`config.mk`:
```
export PLATFORM = asap7
export DESIGN_NAME = mfda_pad_sequencer
export DESIGN_NICKNAME = d
export VERILOG_FILES = /design/src/rtl/mfda_pad_sequencer.sv
export SDC_FILE = /design/constraint.sdc
export NUM_CORES = 1
export LEC_CHECK = 0
export BUFFER_PORTS_ARGS = -buffer_cell BUFx2_ASAP7_75t_R
export CAP_MARGIN = 10
export CORE_MARGIN = 1
export CORE_UTILIZATION = 55
export CORNER = BC
export CTS_CLUSTER_SIZE = 30
export DETAILED_ROUTE_END_ITERATION = 10
export GPL_TIMING_DRIVEN = 0
export PLACE_DENSITY = 0.8
export SYNTH_ARGS = -nofsm -noshare
export SYNTH_HDL_FRONTEND = slang
export SYNTH_SLANG_ARGS = --single-unit
```
`constraint.sdc`:
```
# times in ps, capacitances in fF
create_clock -name clk -period 475 [get_ports clk]
set_input_delay 71.25 -clock clk [delete_from_list [all_inputs] [get_ports clk]]
set_output_delay 71.25 -clock clk [all_outputs]
set_load 3 [all_outputs]
```
`src/rtl/mfda_pad_sequencer.sv`:
```
// Pneumatic pad sequencer: vents released valves, dwells while stepping the
// three-phase peristaltic pumps, vents the pumps, then reports completion.
//
// state | meaning
// IDLE  | waiting for a command, cmd_ready high
// VENT  | pulsing pad_flush_ctrl on valves that were just released
// RUN   | dwell timer running, pumps stepping until strokes are done
// PVENT | pulsing pad_flush_pump with the last pump drive
// DONE  | one-cycle completion pulse
module mfda_pad_sequencer #(
    parameter int N_CTRL       = 13,
    parameter int N_PUMP       = 2,
    parameter int DWELL_W      = 16,
    parameter int STROKE_W     = 12,
    parameter int FLUSH_CYCLES = 4
) (
    input  logic                  clk,
    input  logic                  rst,
    input  logic                  cmd_valid,
    output logic                  cmd_ready,
    input  logic [N_CTRL-1:0]     cmd_valves,
    input  logic [N_PUMP-1:0]     cmd_pump_en,
    input  logic [STROKE_W-1:0]   cmd_strokes,
    input  logic [DWELL_W-1:0]    cmd_dwell,
    input  logic [7:0]            cmd_step_div,
    input  logic                  abort,
    output logic [N_CTRL-1:0]     pad_ctrl,
    output logic [3*N_PUMP-1:0]   pad_pump,
    output logic [N_CTRL-1:0]     pad_flush_ctrl,
    output logic [3*N_PUMP-1:0]   pad_flush_pump,
    output logic                  busy,
    output logic                  done,
    output logic                  aborted
);
    localparam int FW = (FLUSH_CYCLES > 1) ? $clog2(FLUSH_CYCLES) : 1;
    localparam logic [FW-1:0] FLUSH_LAST = FW'(FLUSH_CYCLES - 1);

    typedef enum logic [2:0] {S_IDLE, S_VENT, S_RUN, S_PVENT, S_DONE} state_t;
    state_t state, state_n;

    logic [N_PUMP-1:0]   cfg_pump_en, cfg_pump_en_n;
    logic [STROKE_W-1:0] cfg_strokes, cfg_strokes_n;
    logic [DWELL_W-1:0]  cfg_dwell, cfg_dwell_n;
    logic [7:0]          cfg_step_div, cfg_step_div_n;
    logic [FW-1:0]       flush_cnt, flush_cnt_n;
    logic [DWELL_W-1:0]  dwell_cnt, dwell_cnt_n;
    logic                dwell_met, dwell_met_n;
    logic [7:0]          div_cnt, div_cnt_n;
    logic [2:0]          phase, phase_n;
    logic [STROKE_W-1:0] strokes_done, strokes_done_n;

    logic                cmd_ready_n, busy_n, done_n, aborted_n;
    logic [N_CTRL-1:0]   pad_ctrl_n, pad_flush_ctrl_n, release_mask;
    logic [3*N_PUMP-1:0] pad_pump_n, pad_flush_pump_n;

    logic [DWELL_W-1:0]  dwell_m1;
    logic [STROKE_W-1:0] strokes_nx;
    logic [2:0]          phase_nx;
    logic                dwell_ok, pump_cfg, pumping, step, wrap, strokes_ok;

    function automatic logic [3*N_PUMP-1:0] pump_drive(input logic [2:0] ph,
                                                       input logic [N_PUMP-1:0] en);
        logic [2:0]          pat;
        logic [3*N_PUMP-1:0] d;
        case (ph)
            3'd0:    pat = 3'b100;
            3'd1:    pat = 3'b110;
            3'd2:    pat = 3'b010;
            3'd3:    pat = 3'b011;
            3'd4:    pat = 3'b001;
            3'd5:    pat = 3'b101;
            default: pat = 3'b000;
        endcase
        d = '0;
        for (int k = 0; k < N_PUMP; k++)
            if (en[k]) d[3*k +: 3] = pat;
        return d;
    endfunction

    // A zero dwell still spends one cycle in RUN; dwell_met keeps the
    // condition once reached so a long pump run cannot lose it on wrap.
    assign dwell_m1     = (cfg_dwell == '0) ? '0 : cfg_dwell - DWELL_W'(1);
    assign dwell_ok     = dwell_met || (dwell_cnt >= dwell_m1);
    assign pump_cfg     = (cfg_strokes != '0) && (cfg_pump_en != '0);
    assign pumping      = pump_cfg && (strokes_done != cfg_strokes);
    assign step         = pumping && (div_cnt == cfg_step_div);
    assign wrap         = step && (phase == 3'd5);
    assign phase_nx     = !step ? phase : (wrap ? 3'd0 : phase + 3'd1);
    assign strokes_nx   = strokes_done + STROKE_W'(wrap);
    assign strokes_ok   = !pump_cfg || (strokes_nx == cfg_strokes);
    assign release_mask = pad_ctrl & ~cmd_valves;

    always_comb begin
        state_n          = state;
        cfg_pump_en_n    = cfg_pump_en;
        cfg_strokes_n    = cfg_strokes;
        cfg_dwell_n      = cfg_dwell;
        cfg_step_div_n   = cfg_step_div;
        flush_cnt_n      = flush_cnt;
        dwell_cnt_n      = '0;
        dwell_met_n      = 1'b0;
        div_cnt_n        = '0;
        phase_n          = '0;
        strokes_done_n   = '0;
        cmd_ready_n      = cmd_ready;
        busy_n           = busy;
        done_n           = done;
        aborted_n        = aborted;
        pad_ctrl_n       = pad_ctrl;
        pad_flush_ctrl_n = pad_flush_ctrl;
        pad_pump_n       = pad_pump;
        pad_flush_pump_n = pad_flush_pump;

        case (state)
            S_IDLE: begin
                if (cmd_valid && cmd_ready) begin
                    cfg_pump_en_n  = cmd_pump_en;
                    cfg_strokes_n  = cmd_strokes;
                    cfg_dwell_n    = cmd_dwell;
                    cfg_step_div_n = cmd_step_div;
                    pad_ctrl_n     = cmd_valves;
                    cmd_ready_n    = 1'b0;
                    busy_n         = 1'b1;
                    aborted_n      = 1'b0;
                    if (release_mask != '0) begin
                        state_n          = S_VENT;
                        pad_flush_ctrl_n = release_mask;
                        flush_cnt_n      = FLUSH_LAST;
                    end else begin
                        state_n    = S_RUN;
                        pad_pump_n = (cmd_strokes != '0) ? pump_drive(3'd0, cmd_pump_en) : '0;
                    end
                end
            end
            S_VENT: begin
                if (abort) begin
                    state_n          = S_PVENT;
                    aborted_n        = 1'b1;
                    pad_flush_ctrl_n = '0;
                    pad_flush_pump_n = pad_pump;
                    pad_pump_n       = '0;
                    flush_cnt_n      = (pad_pump != '0) ? FLUSH_LAST : '0;
                end else if (flush_cnt == '0) begin
                    state_n          = S_RUN;
                    pad_flush_ctrl_n = '0;
                    pad_pump_n       = pump_cfg ? pump_drive(3'd0, cfg_pump_en) : '0;
                end else begin
                    flush_cnt_n = flush_cnt - FW'(1);
                end
            end
            S_RUN: begin
                dwell_cnt_n    = dwell_cnt + DWELL_W'(1);
                dwell_met_n    = dwell_ok;
                div_cnt_n      = (step || !pumping) ? '0 : div_cnt + 8'd1;
                phase_n        = phase_nx;
                strokes_done_n = strokes_nx;
                if (abort || (dwell_ok && strokes_ok)) begin
                    state_n          = S_PVENT;
                    aborted_n        = abort;
                    pad_flush_pump_n = pad_pump;
                    pad_pump_n       = '0;
                    flush_cnt_n      = (pad_pump != '0) ? FLUSH_LAST : '0;
                end else begin
                    pad_pump_n = (pumping && (strokes_nx != cfg_strokes))
                               ? pump_drive(phase_nx, cfg_pump_en) : '0;
                end
            end
            S_PVENT: begin
                if (flush_cnt == '0) begin
                    state_n          = S_DONE;
                    pad_flush_pump_n = '0;
                    done_n           = 1'b1;
                end else begin
                    flush_cnt_n = flush_cnt - FW'(1);
                end
            end
            S_DONE: begin
                state_n     = S_IDLE;
                done_n      = 1'b0;
                aborted_n   = 1'b0;
                busy_n      = 1'b0;
                cmd_ready_n = 1'b1;
            end
            default: state_n = S_IDLE;
        endcase
    end

    always_ff @(posedge clk) begin
        if (rst) begin
            state          <= S_IDLE;
            cfg_pump_en    <= '0;
            cfg_strokes    <= '0;
            cfg_dwell      <= '0;
            cfg_step_div   <= '0;
            flush_cnt      <= '0;
            dwell_cnt      <= '0;
            dwell_met      <= 1'b0;
            div_cnt        <= '0;
            phase          <= '0;
            strokes_done   <= '0;
            cmd_ready      <= 1'b1;
            busy           <= 1'b0;
            done           <= 1'b0;
            aborted        <= 1'b0;
            pad_ctrl       <= '0;
            pad_flush_ctrl <= '0;
            pad_pump       <= '0;
            pad_flush_pump <= '0;
        end else begin
            state          <= state_n;
            cfg_pump_en    <= cfg_pump_en_n;
            cfg_strokes    <= cfg_strokes_n;
            cfg_dwell      <= cfg_dwell_n;
            cfg_step_div   <= cfg_step_div_n;
            flush_cnt      <= flush_cnt_n;
            dwell_cnt      <= dwell_cnt_n;
            dwell_met      <= dwell_met_n;
            div_cnt        <= div_cnt_n;
            phase          <= phase_n;
            strokes_done   <= strokes_done_n;
            cmd_ready      <= cmd_ready_n;
            busy           <= busy_n;
            done           <= done_n;
            aborted        <= aborted_n;
            pad_ctrl       <= pad_ctrl_n;
            pad_flush_ctrl <= pad_flush_ctrl_n;
            pad_pump       <= pad_pump_n;
            pad_flush_pump <= pad_flush_pump_n;
        end
    end

endmodule

```
==> results.cfg <==
[hold_path]
worstHoldStart = cmd_dwell[4]
min_path_type = in2reg

[drt]
routed-wl-m4_um = 157
drt.antenna.violating_nets = 0
firstDrtPassIters = 4
routedWlPerCell_um = 2.00
post_drt_via_cell_ratio = 7.41
num_vias = 7528
wl_um = 2030
dr_wl_m3_um = 1010
drt-initial-drc-count = 154
drc_errors = 0
wl_m2_um = 775

[global_routing]
grt_max_degree = 17
gr-total-overflow = 0
grtUsageTotal_pct = 10.2
grt_pass1_wl_um = 3260
top_usage_layer = M2
m2_usage_pct = 22.0
first_global_vias = 7038
gr-usage-m4_pct = 2.99
grt_util_m3_pct = 21.1

[yosys]
synthArstFlopShare_pct = 0
synthCells = 789
synth.ff_latch_count = 125
yosysWarnings = 1
synth_fa_ha_area_share_pct = 0.129
yosys.cell_types.count = 48
synth_comb_area_leader = simple AND/OR/NAND/NOR gates
syn_area_um2 = 102
synthXorXnorAreaFrac_pct = 6.83
synth_commonest_cells = DFFHQNx1, NAND2x1, INVx1, OA211x2, AND3x1
yosysTopAreaCell = DFFHQNx1
yosysSeqAreaShare_pct = 35.7
synthSimpleGateAreaFrac_pct = 31.1
avgSynthCellArea_um2 = 0.129
synth_compound_area_share_pct = 18.9
synth_area_leaders = DFFHQNx1, NAND2x1, OA211x2
ys.flop_type = DFFHQNx1
syn_nets = 844
synth_top_cell_area_share_pct = 35.7
yosysMostFrequentCell = DFFHQNx1

[cts]
clock_latency_ps = 65
cts_setup_buffers = 0
cts_resized = 0
root_buffer = BUFx4
numClockSinks = 125
clkTransAtPathRegs_ps = 12
clock_path_buffers = 2
cts_made_buffers = 17
cts_tree = built
holdBufCountCts = 0
cts_htree_levels = 4

[cells_and_area]
insertedDiodeCount = 0
fin_nets = 958
drive_gt1_share_pct = 41.5
synthToLayoutAreaGrowth_pct = 16.9
finalInstanceArea_um2 = 119

[timing]
worst_pin_slew_ps = 50.5
finClkSkew_ps = 7.36
fin_crit_ps = 378
hold_viol = 0
report.final.slew_viol_count = 0
setup_violations = 0
max_freq_mhz = 2650
rsz0062_at_grt = no
fin_crit_sh_pct = 79.5
relSlewSlack_pct = 84.2
fin_setup_tns_ps = 0

[job]
drv_cap = 0

[setup_path]
critPathKind = reg2reg
rr_startpoint = div_cnt[0]$_SDFF_PP0_
critPathArrivalTime_ps = 433
critPathRequiredTime_ps = 531
cp_max_fo = 10
worst_setup_path_start_kind = register
startpoint = div_cnt[0]$_SDFF_PP0_
end_kind = register

[floorplanning]
fp.dieH_um = 15.6
start_util_pct = 55.7
core_um2 = 183
die-area_um2 = 244
rows = 50
io_pins = 97
die_w_um = 15.6

[power_and_ir_drop]
power_leakage_nw = 80.8
seq_power_share_pct = 28.8
switching_share_pct = 33.6
irDropWorstVdd_uv = 4410
clockPowerShare_pct = 29.4
power.density_nw_per_um2 = 17700
p_sw_uw = 707
comb_power_share_pct = 41.8
p_int_mw = 1.40

[placement]
post_dp_cell_area_um2 = 112
portBuffers = 95
hpwl_um = 1530
globalplace.congestion = 0.565

[status]
status = completed
==> final cells by class <==
class	instances	area (um^2)
Tap cell	100	2.92
Inverter	80	3.50
Sequential cell	125	36.5
Clock inverter	4	0.394
Fill cell	936	63.7
Timing Repair Buffer	95	6.93
Clock buffer	28	7.04
Multi-Input combinational cell	540	58.1
Buffer	44	3.91
==> sequential cells by signal (all words and copies together) (netlist names) <==
| name | cells |
|---|---|
| cfg_dwell | 16 |
| dwell_cnt | 16 |
| pad_ctrl | 13 |
| pad_flush_ctrl | 13 |
| cfg_strokes | 12 |
| strokes_done | 12 |
| cfg_step_div | 8 |
| div_cnt | 8 |
| pad_flush_pump | 6 |
| pad_pump | 6 |
| phase | 3 |
| state | 3 |
| cfg_pump_en | 2 |
| flush_cnt | 2 |
| aborted | 1 |
| busy | 1 |
| cmd_ready | 1 |
| done | 1 |
| dwell_met | 1 |
==> cell families (layout without fill, tap and decap cells) <==
kind of cell | Yosys count | count (layout)
flops | 125 | 125
compound gates | 164 | 164
simple gates | 332 | 332
buf+inv | 124 | 251
xor+xnor | 43 | 43
fa+ha+maj | 1 | 1
==> cell usage in the layout (no fill, tap or decap), types with 16 or more instances in the layout <==
cell      instances
OR2x2            19
AND2x2           24
XNOR2x2          21
OA21x2           31
AND3x1           52
OR4x1            21
NAND2x1          90
BUFx2           129
INVx1            80
AND4x1           19
OA211x2          59
AO21x1           24
NOR2x1           34
BUFx10           16
XOR2x2           17
OR3x1            33
DFFHQNx1        125
==> layer usage <==
metal / part of all wire (%) / vias to the layer above
M4: 7.7 / 92
M6: 0 / 0
M1: - / 2977
M3: 50 / 382
M2: 38 / 4077
M7: 0 / -
M5: 4.0 / 0
==> critical path: stages, from the launching register on <==
cell and delay, ps:
DFFHQNx1 51, XOR2x2 28, OR4x1 31, OR2x2 20, OR4x2 38, OR4x2 41, XOR2x2 30, AO211x2 22
AO31x2 23, AND2x4 20, BUFx12f 15, AND5x1 29, AO21x2 13
==> final timing paths <==
path,endpoint,slack [ps],depth (start not counted)
min,cfg_dwell[4]$_SDFFE_PP0P_,27,2
min reg2reg,pad_pump[2]$_SDFFE_PP0P_,45,1
max,pad_flush_pump[4]$_SDFFE_PP0P_,97,12
max reg2reg,pad_flush_pump[4]$_SDFFE_PP0P_,97,12
==> through the flow <==
stage          utilization (%)  instances  total power [mW]  hold slack (ps)  setup WS (ps)
3_3_place_gp              61.1        984              1.49             43.7           98.1
4_1_cts                   65.2       1016              2.10             26.7            101
6_report                  65.2       1016              2.11             26.5           97.4
2_1_floorplan                -        789              1.37             41.0            117
5_1_grt                   65.2       1016              2.16             23.8           90.1
3_5_place_dp              61.1        984              1.49             43.8           97.9
==> power by group through the flow <==
stage	clock [mW]	sequential, mW	combinational [mW]
after global placement	0	0.619	0.869
after CTS	0.620	0.607	0.877
after detailed placement	0	0.619	0.872
after global routing	0.633	0.612	0.913
after floorplan	0	0.606	0.767
final	0.619	0.607	0.879
No activity file was read; power rests on OpenSTA's default activity.
